## src/rtl/serial_adder.sv

```systemverilog
// Bit-serial adder/subtractor: processes BPC bits per clock, LSB slice first,
// and publishes the full result, carry and signed overflow on completion.
module serial_adder #(
    parameter int WIDTH = 8,
    parameter int BPC   = 1
) (
    input  logic             clk,
    input  logic             rst_n,
    input  logic             start,
    input  logic [WIDTH-1:0] a,
    input  logic [WIDTH-1:0] b,
    input  logic             cin,
    input  logic             sub,
    output logic             ready,
    output logic             done,
    output logic [WIDTH-1:0] s,
    output logic             cout,
    output logic             ovf
);

    localparam int N  = WIDTH / BPC;
    localparam int CW = (N > 1) ? $clog2(N) : 1;

    localparam logic [1:0] IDLE = 2'd0;
    localparam logic [1:0] RUN  = 2'd1;
    localparam logic [1:0] DONE = 2'd2;

    logic [1:0]       state_reg;
    logic [1:0]       state_next;
    logic [CW-1:0]    cnt_reg;
    logic [WIDTH-1:0] a_reg;
    logic [WIDTH-1:0] b_reg;
    logic [WIDTH-1:0] acc_reg;
    logic [WIDTH-1:0] acc_next;
    logic             carry_reg;
    logic [WIDTH-1:0] s_reg;
    logic             cout_reg;
    logic             ovf_reg;

    logic [BPC-1:0]   a_slice;
    logic [BPC-1:0]   b_slice;
    logic [BPC-1:0]   sum_slice;
    logic [BPC:0]     c;
    logic             last;
    int unsigned      base;

    assign base    = 32'(cnt_reg) * 32'(BPC);
    assign a_slice = a_reg[base +: BPC];
    assign b_slice = b_reg[base +: BPC];
    assign last    = (cnt_reg == CW'(N - 1));

    // Ripple through the slice; c[BPC-1] is the carry into the operand MSB on the final slice.
    assign c[0] = carry_reg;
    for (genvar gi = 0; gi < BPC; gi++) begin : g_fa
        assign sum_slice[gi] = a_slice[gi] ^ b_slice[gi] ^ c[gi];
        assign c[gi+1]       = (a_slice[gi] & b_slice[gi]) |
                               (a_slice[gi] & c[gi]) |
                               (b_slice[gi] & c[gi]);
    end

    always_comb begin
        acc_next              = acc_reg;
        acc_next[base +: BPC] = sum_slice;
    end

    always_comb begin
        state_next = state_reg;
        case (state_reg)
            IDLE:    if (start) state_next = RUN;
            RUN:     if (last)  state_next = DONE;
            DONE:    state_next = IDLE;
            default: state_next = IDLE;
        endcase
    end

    always_ff @(posedge clk or negedge rst_n) begin
        if (!rst_n) begin
            state_reg <= IDLE;
            cnt_reg   <= '0;
            a_reg     <= '0;
            b_reg     <= '0;
            acc_reg   <= '0;
            carry_reg <= 1'b0;
            s_reg     <= '0;
            cout_reg  <= 1'b0;
            ovf_reg   <= 1'b0;
        end else begin
            state_reg <= state_next;
            case (state_reg)
                IDLE: begin
                    // Subtraction is a + ~b + 1, with the borrow-in folded into the carry.
                    if (start) begin
                        a_reg     <= a;
                        b_reg     <= b ^ {WIDTH{sub}};
                        carry_reg <= cin ^ sub;
                        cnt_reg   <= '0;
                        acc_reg   <= '0;
                    end
                end
                RUN: begin
                    carry_reg <= c[BPC];
                    acc_reg   <= acc_next;
                    cnt_reg   <= last ? '0 : cnt_reg + CW'(1);
                    if (last) begin
                        s_reg    <= acc_next;
                        cout_reg <= c[BPC];
                        ovf_reg  <= c[BPC] ^ c[BPC-1];
                    end
                end
                default: ;
            endcase
        end
    end

    assign ready = (state_reg == IDLE);
    assign done  = (state_reg == DONE);
    assign s     = s_reg;
    assign cout  = cout_reg;
    assign ovf   = ovf_reg;

endmodule

```

## config.mk

```make
export PLATFORM = ihp-sg13g2
export DESIGN_NAME = serial_adder
export DESIGN_NICKNAME = d
export VERILOG_FILES = /design/src/rtl/serial_adder.sv
export SDC_FILE = /design/constraint.sdc
export NUM_CORES = 1
export LEC_CHECK = 0
export BUFFER_PORTS_ARGS = -buffer_cell sg13g2_buf_2
export CORE_UTILIZATION = 40
export CTS_BUF_LIST = sg13g2_buf_16
export DETAILED_ROUTE_END_ITERATION = 8
export PLACE_DENSITY = 0.68
export SLEW_MARGIN = 15
export SYNTH_ARGS = -nofsm -noshare
export SYNTH_HDL_FRONTEND = slang
export SYNTH_SLANG_ARGS = --single-unit
```

## constraint.sdc

```tcl
create_clock -name clk -period 1.75 [get_ports clk]
set_clock_uncertainty 0.2 [all_clocks]
set_input_delay 0.35 -clock clk [delete_from_list [all_inputs] [get_ports clk]]
set_output_delay 0.35 -clock clk [all_outputs]
set_load 0.01 [all_outputs]
```

[Yosys cells after proc, flatten, opt, wreduce, memory -nomap -nowiden]
Cells that the tools add are included.
Operators by class
  $add $sub $neg: 1
  $lt $le $gt $ge: 2
  eq/ne operators: 5
  shift operators: 2
  mux-type cells: 13
  bitwise gates (word level): 10
  reduce and logical (&&, ||, !) cells: 7
Operator list (number)
  $pmux 8 s2: 1
  $shiftx 8x4->1: 2
  $bwmux 8: 1
  $mux 8: 1
  $reduce_and 2->1: 4
  $xor 8x8->8: 1
  $mux 3: 2
  $pmux 3 s2: 1
  $lt 3x4->1 const B: 1
  $mux 2: 2
  $ne 2x2->1 const B: 2
  $pmux 2 s2: 1
  $xor 1x1->1: 4
  $add 3x1->3 const B: 1
  $and 1x1->1: 3
  $demux 1 s3: 1
  $eq 3x3->1 const B: 1
  $ge 3x1->1 const B: 1
  $eq 2x1->1 const B: 1
  $eq 2x2->1 const B: 1
  $logic_not 2->1: 1
  $mux 1: 2
  $or 1x1->1: 2
  $pmux 1 s2: 1
  other kinds (2): 2
Storage, ports and cells
  bits in registers: 40
  word-level logic and storage cells: 49

[Logic depth before layout (Yosys ltp)]
Gate-level depths: netlist of the first run.
  word-level depth: 6
  depth in mapped cells: 8

[Worst setup path after synthesis of the first run]
No wires, ideal clock.
  path type: register to register
  start: register cnt_reg[1]
  end: register s_reg[7], in the netlist s[7]
  setup time: 0.127 ns
  arrival time: 1.120 ns
  required time: 1.423 ns
  path slack: 0.304 ns
  stages on the path, launching flop included: 7
  cells stage by stage: dfrbpq_1 > buf_8 > mux2_1 > mux4_1 > xnor2_1 > xnor2_1 > a21oi_1
Between the ends
  cells in the longest elaborated chain, start to end: 5
Ends and longest elaborated chain
  start: declaration: line 30  | logic [CW-1:0] cnt_reg;
  start signal: assignment: line 103  | cnt_reg <= last ? '0 : cnt_reg + CW'(1);
  $lt 3x4->1 (not written as such) / $ge 3x1->1 (equally long branches): line 63  | acc_next[base +: BPC] = sum_slice;
  $logic_and 1x1->1 (not written as such): line 63
  $mux 1 (not written as such): line 63
  $demux 1 s3: line 63
  $bwmux 8: line 63
  end signal: assignment: line 105  | s_reg <= acc_next;
  end: declaration: line 36  | logic [WIDTH-1:0] s_reg;
Parallel ways exist; a longest one is shown, timed or not.
A chain may end at the register's enable or synchronous reset.

[Final worst setup path of the first run]
  start: register cnt_reg[1]
  end: register acc_reg[5]
Between the ends
  cells in the longest elaborated chain, start to end: 6
Ends and longest elaborated chain
  $lt 3x4->1 (not written as such) / $ge 3x1->1 (equally long branches): line 63
  $logic_and 1x1->1 (not written as such): line 63
  $mux 1 (not written as such): line 63
  $demux 1 s3: line 63
  $bwmux 8 (*): line 63
  $pmux 8 s2 (*): line 89  | case (state_reg)
  end signal: assignment: line 102  | acc_reg <= acc_next;
  end: declaration: line 33  | logic [WIDTH-1:0] acc_reg;
Mark *: on every way between the ends. The rest lies on a longest branch, timed or not.

==> results of run 1 <==
[layer usage]
metal,up-vias,global-route usage (%),wire (µm)
Metal5,-,0,0
Metal3,13,8.27,2670
Metal1,819,-,-
Metal4,0,0,67
Metal2,639,13.4,3030
[cells in the final DEF, fill, tap and decap left out]
| cell | instances |
|---|---|
| nand4_1 | 14 |
| nand2_1 | 12 |
| and2_1 | 2 |
| xor2_1 | 2 |
| buf_1 | 21 |
| inv_1 | 5 |
| buf_16 | 9 |
| dfrbpq_1 | 39 |
| mux2_1 | 22 |
| nor2b_2 | 1 |
| nand3_1 | 7 |
| o21ai_1 | 21 |
| xnor2_1 | 10 |
| nor4_1 | 1 |
| nor2b_1 | 7 |
| buf_8 | 1 |
| nor3_1 | 2 |
| a21o_1 | 2 |
| nor2_1 | 10 |
| a22oi_1 | 2 |
| buf_2 | 35 |
| buf_4 | 1 |
| a21oi_1 | 12 |
| nand2b_1 | 4 |
| mux4_1 | 2 |
[report_power, final]
group          switching [mW]  internal [mW]  total [mW]
clock                   0.277          0.747        1.02
sequential              0.159           1.75        1.91
combinational           0.724          0.681        1.41
total                    1.16           3.18        4.34
[area by class of cell]
| cell class | count | area, µm² | share of cell area (%) |
|---|---|---|---|
| clock buffers | 9 | 408 | 9.31 |
| multi-input cells | 133 | 1530 | 34.9 |
| flip-flops and latches | 39 | 1910 | 43.6 |
| repair buffers | 58 | 508 | 11.6 |
| clock inverters | 1 | 5.44 | 0.124 |
| inverters | 4 | 21.8 | 0.496 |
[through the flow]
stage / util, % / power (mW)
floorplan: - / 2.89
global placement: 46.3 / 3.23
detailed placement: 46.3 / 3.25
CTS: 51.1 / 4.28
global route: 51.4 / 4.58
finish: 51.4 / 4.34
[final timing paths]
check | end | cells after the start | start
worst max-delay path | acc_reg[5]$_DFFE_PN0P_ | 7 | cnt_reg[1]$_DFFE_PN0P_
worst min-delay path | b_reg[3]$_DFFE_PN0P_ | 2 | b_reg[3]$_DFFE_PN0P_
worst max register to register | acc_reg[5]$_DFFE_PN0P_ | 7 | cnt_reg[1]$_DFFE_PN0P_
worst min register to register | b_reg[3]$_DFFE_PN0P_ | 2 | b_reg[3]$_DFFE_PN0P_
max in group asynchronous | s[0]$_DFFE_PN0P_ | 3 | rst_n
min in group asynchronous | b_reg[0]$_DFFE_PN0P_ | 1 | rst_n
[critical path, stage by stage, from the launching register on]
cell	delay, ns
dfrbpq_1	0.26
buf_1	0.20
and2_1	0.19
a22oi_1	0.12
nand2b_1	0.14
buf_2	0.15
nand4_1	0.14
nand3_1	0.07
[what timing repair did]
item                                    CTS  global route
setup buffers                             0             1
endpoints found under the setup margin    0             3
endpoints found under the hold margin     0             0
hold buffers                              0             0
[kinds of logic (layout without fill, tap and decap cells)]
| kind of cell | Yosys count | in the layout | share of synthesized area [%] |
|---|---|---|---|
| buffers and inverters | 15 | 72 | 3.41 |
| and+or+nand+nor | 60 | 60 | 15.0 |
| DFF | 39 | 39 | 53.6 |
| muxes | 24 | 24 | 13.3 |
| xor gates and xnor gates | 12 | 12 | 4.89 |
| AOI/OAI and AO/OA | 37 | 37 | 9.72 |
==> run summary, run 1 <==
run status = complete, no violations
largest net degree at the start of global routing = 9
Initial Utilization = 41.8%
max-cap viol count = 0
antenna viol nets, final = 0
max-fanout violation count = 0
fmax = 0.628 GHz
worst-path maximum fanout = 8
DR WL/cell = 23.6 µm
first-pass GRT wire length = 9.41 mm
WHS = 0.0812 ns
critical path startpoint category = flop
nets@finish = 266
RSZ-0062 raised after global routing = no
drt drc = 0
antenna violations before repair = 0
setup TNS = 0 ns
Distinct cells, synth = 23
cts repair resizes = 0
DP HPWL = 4.44 mm
Setup CP Type = reg2reg
synth-to-layout area growth = 23.1%
Worst Path Required = 1.59 ns
vias post-DR = 1471
worst slack at placement = 0.112 ns
Ant. Diodes = 0
Synth Instances = 187
Port Buf Inserts = 32
most frequent cell after synthesis = dfrbpq_1
total congestion overflow = 0
die extent in y = 129 µm
syn_nets = 208
Worst-Skew Late Latency = 0.16 ns
Slew Limit Fails = 0
final wirelength = 5.76 mm
initial DRC count = 63
Placeable Area = 8530 µm²
DR vias/cell = 6.03
Setup crit end kind = flop
GRT Util Overall = 5.26%
Max-slew headroom = 85.6%
VDD IR max = 10.2 mV
placed cells = 233
Worst-Margin Slew = 0.360 ns
top cells by area, synth = dfrbpq_1 (54%), mux2_1 (11%), o21ai_1 (5.3%), nand4_1 (4.3%), xnor2_1 (4.1%)
area of the die = 16700 µm²
Power Density = 989 nW/µm²
r2r setup slk = 0.16 ns
CTS H-Tree Depth = 3
DIE WIDTH = 129 µm
Yosys top cell area share = 53.6%
Arr. time, crit path = 1.43 ns
yosys warns = 1
Fill cells = 473
num tapcells = 0
commonest cells in the netlist = dfrbpq_1 (39), mux2_1 (22), o21ai_1 (21), nand4_1 (14)
Worst Slack Setup Final = 0.158 ns
Avg Cell Area, Syn = 19.1 µm²
clk slew on worst S/H paths = 0.02 ns
Synth Flop Type = dfrbpq_1
root buf cell = buf_16
worst hold path class = reg2reg
Final GP Congestion = 0.488
synthesized area = 3560 µm²
Pre-antenna DRT Iters = 4
clk buf depth = 2
Final Cell Area = 4390 µm²
Ports = 33
share of cells above drive strength 1 = 19.3%
CTS tree = done
minimum clock period after layout = 1.59 ns
cell area after placement = 3950 µm²
Yosys reg bits = 39
post-synthesis sequential area ratio = 53.6%
final worst-path cycle share = 91.0%
Finished Layout Cells = 244
setup violators final = 0
Hold Vio Cnt, Final = 0
TritonCTS Buffers = 9
CTS sink cnt = 39
vias in the first global route = 1609
area leader, netlist = dfrbpq_1
leakage = 293 nW
Row Count = 24
Note: power is estimated with default switching activity, not from simulation.
==> run 2: changes to the inputs <==
--- a/config.mk
+++ b/config.mk
@@ -7,7 +7,7 @@
 export LEC_CHECK = 0
 export BUFFER_PORTS_ARGS = -buffer_cell sg13g2_buf_2
 export CORE_UTILIZATION = 40
-export CTS_BUF_LIST = sg13g2_buf_16
+export CTS_BUF_LIST = sg13g2_buf_2
 export DETAILED_ROUTE_END_ITERATION = 8
 export PLACE_DENSITY = 0.68
 export SLEW_MARGIN = 15
==> run 2 against run 1 <==
  * Wire length decreased by 2.1%
  * Combinational power about the same
  * Non-clock buffer count unchanged
  * Highest routed layer unchanged
  * Maximum frequency decreased by 0.32%
  * Sequential power about the same
  * Via count decreased by 0.54%
  * Core utilization decreased by 3.8 points
  * Power decreased by 17%
  * Count of clock-buffer cells in the layout unchanged
  * Worst setup slack got worse by 0.0051 ns
==> run summary, run 2 (synthesis results as in run 1) <==
run status = complete, no violations (unchanged)
cts hold-fix bufs = 0 (unchanged)
Hold Path Origin = b_reg[3]$_DFFE_PN0P_ (unchanged)
nets@finish = 266 (unchanged)
critical path startpoint category = flop (unchanged)
num tapcells = 0 (unchanged)
Final GP Congestion = 0.488 (unchanged)
cts repair resizes = 0 (unchanged)
Worst Path Required = 1.68 ns (was 1.59 ns)
Port Buf Inserts = 32 (unchanged)
worst hold path class = reg2reg (unchanged)
DP HPWL = 4.44 mm (unchanged)
reg2reg end = acc_reg[5]$_DFFE_PN0P_ (unchanged)
Setup CP Type = reg2reg (unchanged)
die extent in y = 129 µm (unchanged)
Initial Utilization = 41.8% (unchanged)
CTS tree = done (unchanged)
setup violators final = 0 (unchanged)
first-pass GRT wire length = 9.37 mm (was 9.41 mm)
clk slew on worst S/H paths = 0.06 ns (was 0.02 ns)
Ports = 33 (unchanged)
minimum clock period after layout = 1.60 ns (was 1.59 ns)
synth-to-layout area growth = 13.9% (was 23.1%)
CTS H-Tree Depth = 3 (unchanged)
Worst-Skew Late Latency = 0.25 ns (was 0.16 ns)
Ant. Diodes = 0 (unchanged)
Setup crit end kind = flop (unchanged)
worst hold path depth = 2 (unchanged)
fmax = 0.626 GHz (was 0.628 GHz)
Slew Limit Fails = 0 (unchanged)
DIE WIDTH = 129 µm (unchanged)
setup TNS = 0 ns (unchanged)
largest net degree at the start of global routing = 9 (unchanged)
worst-path maximum fanout = 8 (unchanged)
Worst-Margin Slew = 0.355 ns (was 0.360 ns)
drt drc = 0 (unchanged)
area of the die = 16700 µm² (unchanged)
Tot Pwr = 3.58 mW (was 4.34 mW)
final wirelength = 5.64 mm (was 5.76 mm)
root buf cell = buf_2 (was buf_16)
clk buf depth = 2 (unchanged)
Hold EP = b_reg[3]$_DFFE_PN0P_ (unchanged)
commonest non-fill, non-tap cell in the layout = buf_2 (was dfrbpq_1)
Arr. time, crit path = 1.52 ns (was 1.43 ns)
VDD IR max = 6.82 mV (was 10.2 mV)
max-cap viol count = 0 (unchanged)
Max-slew headroom = 85.8% (was 85.6%)
final worst-path cycle share = 91.3% (was 91.0%)
vias post-DR = 1463 (was 1471)
initial DRC count = 51 (was 63)
Placeable Area = 8530 µm² (unchanged)
leakage = 301 nW (was 293 nW)
critical path startpoint = cnt_reg[1]$_DFFE_PN0P_ (unchanged)
vias in the first global route = 1615 (was 1609)
r2r worst-path depth = 7 (unchanged)
Hold Vio Cnt, Final = 0 (unchanged)
commonest non-fill, non-tap cells in the layout = buf_2 (44), dfrbpq_1 (39), mux2_1 (22) (was dfrbpq_1 (39), buf_2 (35), mux2_1 (22))
RSZ-0062 raised after global routing = no (unchanged)
GRT Util Overall = 5.19% (was 5.26%)
total congestion overflow = 0 (unchanged)
max-fanout violation count = 0 (unchanged)
DR vias/cell = 6.00 (was 6.03)
antenna violations before repair = 0 (unchanged)
Pre-antenna DRT Iters = 4 (unchanged)
Reg-to-Reg Start = cnt_reg[1]$_DFFE_PN0P_ (unchanged)
Row Count = 24 (unchanged)
share of cells above drive strength 1 = 19.3% (unchanged)
CTS sink cnt = 39 (unchanged)
antenna viol nets, final = 0 (unchanged)
TritonCTS Buffers = 9 (unchanged)
Power Density = 881 nW/µm² (was 989 nW/µm²)
r2r setup slk = 0.15 ns (was 0.16 ns)
DR WL/cell = 23.1 µm (was 23.6 µm)
## run 2: what timing repair did
item | in CTS | in global routing
hold endpoints to repair | 0 | 0
setup buffers | 0 | 1
setup endpoints to repair | 0 | 3
## run 2: how the worst max path moves through the flow
stage                             end  slack, ns  depth (start not counted)
6_report       acc_reg[5]$_DFFE_PN0P_       0.15                          7
4_1_cts        acc_reg[4]$_DFFE_PN0P_       0.10                          5
5_1_grt        acc_reg[3]$_DFFE_PN0P_       0.01                          7
3_5_place_dp         s[7]$_DFFE_PN0P_       0.11                          5
3_3_place_gp         s[7]$_DFFE_PN0P_       0.14                          5
2_1_floorplan        s[7]$_DFFE_PN0P_       0.30                          6
## run 2: worst max-delay path: stages, from the launching register on
cell      delay, ns
dfrbpq_1       0.28
buf_1          0.19
and2_1         0.19
a22oi_1        0.12
nand2b_1       0.14
buf_2          0.15
nand4_1        0.13
nand3_1        0.07
## run 2: layout make-up
cell class              count  area [µm²]
flip-flops and latches     39        1910
clock inverters             1        5.44
repair buffers             58         508
clock buffers               9        81.6
multi-input cells         133        1530
inverters                   4        21.8
fillers                   503        4480
## run 2: where the power goes
group,internal [mW],switching (mW)
sequential,1.74,0.160
combinational,0.681,0.721
clock,0.103,0.176
total,2.52,1.06
## run 2: through the flow
stage	worst slack, ns	hold WS, ns	instance area (µm²)	utilization [%]	std cells
floorplan	0.304	0.0621	3560	-	187
global placement	0.138	0.0800	3950	46.3	233
detailed placement	0.112	0.0794	3950	46.3	233
finish	0.153	0.0899	4060	47.6	244
global route	0.0127	0.0467	4060	47.6	244
CTS	0.103	0.0761	4040	47.3	243
## run 2: per-layer routing
| metal | global-route usage, % | vias up | wire (µm) |
|---|---|---|---|
| Metal5 | 0 | - | 0 |
| Metal1 | - | 815 | - |
| Metal4 | 0 | 0 | 63 |
| Metal2 | 12.6 | 637 | 2910 |
| Metal3 | 8.57 | 11 | 2670 |
==> run 3: changes to the inputs <==
--- a/config.mk
+++ b/config.mk
@@ -6,11 +6,12 @@
 export NUM_CORES = 1
 export LEC_CHECK = 0
 export BUFFER_PORTS_ARGS = -buffer_cell sg13g2_buf_2
+export CORE_MARGIN = 22
 export CORE_UTILIZATION = 40
 export CTS_BUF_LIST = sg13g2_buf_2
 export DETAILED_ROUTE_END_ITERATION = 8
 export PLACE_DENSITY = 0.68
-export SLEW_MARGIN = 15
+export SLEW_MARGIN = 20
 export SYNTH_ARGS = -nofsm -noshare
 export SYNTH_HDL_FRONTEND = slang
 export SYNTH_SLANG_ARGS = --single-unit
==> run 3 against run 2 <==
  * Critical path depth shrank 2
  * Via count up 1.8%
  * Sequential cell count stayed put
  * Core utilization down 0.47 points
  * Highest routed layer unchanged
==> run summary, run 3 (synthesis results as in run 1) <==
run status = complete, no violations (unchanged)
max-fanout violation count = 0 (unchanged)
Worst-Margin Slew = 0.349 ns (was 0.355 ns)
die extent in y = 138 µm (was 129 µm)
Finished Layout Cells = 242 (was 244)
total congestion overflow = 0 (unchanged)
Max-slew headroom = 86.1% (was 85.8%)
Port Buf Inserts = 32 (unchanged)
worst-path maximum fanout = 8 (unchanged)
minimum clock period after layout = 1.64 ns (was 1.60 ns)
clk buf depth = 2 (unchanged)
vias in the first global route = 1551 (was 1615)
commonest non-fill, non-tap cells in the layout = buf_2 (43), dfrbpq_1 (39), mux2_1 (22), buf_1 (22), o21ai_1 (21) (was buf_2 (44), dfrbpq_1 (39), mux2_1 (22))
sw frac = 30.2% (was 29.6%)
Internal = 2.45 mW (was 2.52 mW)
final wirelength = 5.89 mm (was 5.64 mm)
critical path's slowest cell = xnor2_1 (was dfrbpq_1)
NetSw = 1.06 mW (about the same)
clock share of power = 8.2% (was 7.8%)
Final GP Congestion = 0.499 (was 0.488)
max-cap viol count = 0 (unchanged)
Tot Pwr = 3.51 mW (was 3.58 mW)
Comb pwr share = 37.9% (was 39.2%)
Metal4 routed WL = 174 µm (was 63 µm)
CTS tree = done (unchanged)
Worst Path Required = 1.69 ns (was 1.68 ns)
VDD IR max = 4.77 mV (was 6.82 mV)
WL Metal2 = 2.92 mm (was 2.91 mm)
worst slack at placement = 0.103 ns (was 0.112 ns)
Ports = 33 (unchanged)
Hold Vio Cnt, Final = 0 (unchanged)
FF+latch area = 1910 µm² (unchanged)
initial DRC count = 60 (was 51)
DIE WIDTH = 138 µm (was 129 µm)
Worst Slack Setup Final = 0.107 ns (was 0.153 ns)
Slew Limit Fails = 0 (unchanged)
Final Cell Area = 4020 µm² (was 4060 µm²)
setup TNS = 0 ns (unchanged)
antenna viol nets, final = 0 (unchanged)
Row Count = 24 (unchanged)
placed cells = 232 (was 233)
first-pass GRT wire length = 9.55 mm (was 9.37 mm)
cts repair resizes = 0 (unchanged)
Placeable Area = 8530 µm² (unchanged)
DR WL/cell = 24.3 µm (was 23.1 µm)
cell area after placement = 3930 µm² (was 3950 µm²)
Setup CP Type = reg2reg (unchanged)
synth-to-layout area growth = 12.8% (was 13.9%)
critical path startpoint category = flop (unchanged)
vias post-DR = 1489 (was 1463)
worst hold path class = in2reg (was reg2reg)
CTS sink cnt = 39 (unchanged)
DR vias/cell = 6.15 (was 6.00)
drt drc = 0 (unchanged)
DP HPWL = 4.62 mm (was 4.44 mm)
nets@finish = 264 (was 266)
GRT Util Overall = 4.54% (was 5.19%)
Power Density = 874 nW/µm² (was 881 nW/µm²)
Initial Utilization = 41.8% (unchanged)
delay of the slowest cell on the worst path = 0.33 ns (was 0.28 ns)
r2r setup slk = 0.11 ns (was 0.15 ns)
Pre-antenna DRT Iters = 4 (unchanged)
Setup crit end kind = flop (unchanged)
largest net degree at the start of global routing = 9 (unchanged)
clk slew on worst S/H paths = 0.06 ns (about the same)
WHS = 0.0832 ns (was 0.0899 ns)
Ant. Diodes = 0 (unchanged)
Multi-input gate area = 1530 µm² (unchanged)
RSZ-0062 raised after global routing = no (unchanged)
area of the die = 19200 µm² (was 16700 µm²)
final worst-path cycle share = 93.9% (was 91.3%)
post-CTS setup buffer count = 0 (unchanged)
CTS H-Tree Depth = 3 (unchanged)
num tapcells = 0 (unchanged)
Arr. time, crit path = 1.58 ns (was 1.52 ns)
leakage = 300 nW (was 301 nW)
root buf cell = buf_2 (unchanged)
worst path buffer plus inverter count = 0 (was 2)
antenna violations before repair = 0 (unchanged)
setup violators final = 0 (unchanged)
Reg power frac = 53.9% (was 53.0%)
TritonCTS Buffers = 9 (unchanged)
cts hold-fix bufs = 0 (unchanged)
Worst-Skew Late Latency = 0.25 ns (about the same)
crit-path cells = mux2_1 -> mux4_1 -> xnor2_1 -> nand4_1 -> nand3_1 (was buf_1 -> and2_1 -> a22oi_1 -> nand2b_1 -> buf_2 -> nand4_1 -> nand3_1)
WL Metal3 = 2.80 mm (was 2.67 mm)
commonest non-fill, non-tap cell in the layout = buf_2 (unchanged)
Final Core Density = 47.1% (was 47.6%)
fmax = 0.609 GHz (was 0.626 GHz)
share of cells above drive strength 1 = 18.2% (was 19.3%)
CP delay by family, top = multiplexers (was simple AND/OR/NAND/NOR gates)
Fill cells = 514 (was 503)
-- run 3: final timing paths --
kind | startpoint | end | cells past startpoint
max | cnt_reg[1]$_DFFE_PN0P_ | acc_reg[5]$_DFFE_PN0P_ | 5
min | a[0] | a_reg[0]$_DFFE_PN0P_ | 2
max reg2reg | cnt_reg[1]$_DFFE_PN0P_ | acc_reg[5]$_DFFE_PN0P_ | 5
min reg2reg | b_reg[0]$_DFFE_PN0P_ | b_reg[0]$_DFFE_PN0P_ | 2
max in group asynchronous | rst_n | cout$_DFFE_PN0P_ | 3
min in group asynchronous | rst_n | b_reg[5]$_DFFE_PN0P_ | 1
-- run 3: worst register-to-register path: stages, from the launching register on --
cell,delay [ns]
dfrbpq_1,0.26
mux2_1,0.20
mux4_1,0.29
xnor2_1,0.33
nand4_1,0.18
nand3_1,0.07
-- run 3: layout make-up --
class	count	share of cell area [%]
clock inverter	1	0.135
inverter	4	0.542
multi-input combinational	133	38.1
clock buffer	9	2.03
sequential	39	47.5
timing repair buffer	56	11.6
-- run 3: per-layer routing --
layer   share of wire (%)  vias up  GRT usage, %
Metal1                  -      810             -
Metal2                 50      647          10.7
Metal3                 48       32          7.60
Metal4                3.0        0         0.194
Metal5                  0        -             0
-- run 3: power groups by stage --
stage	combinational, mW	clock [mW]	sequential, mW
after global routing	1.48	0.332	1.94
after global placement	1.31	0	1.92
after CTS	1.33	0.298	1.90
after floorplan	1.02	0	1.87
final	1.33	0.287	1.89
after detailed placement	1.33	0	1.92
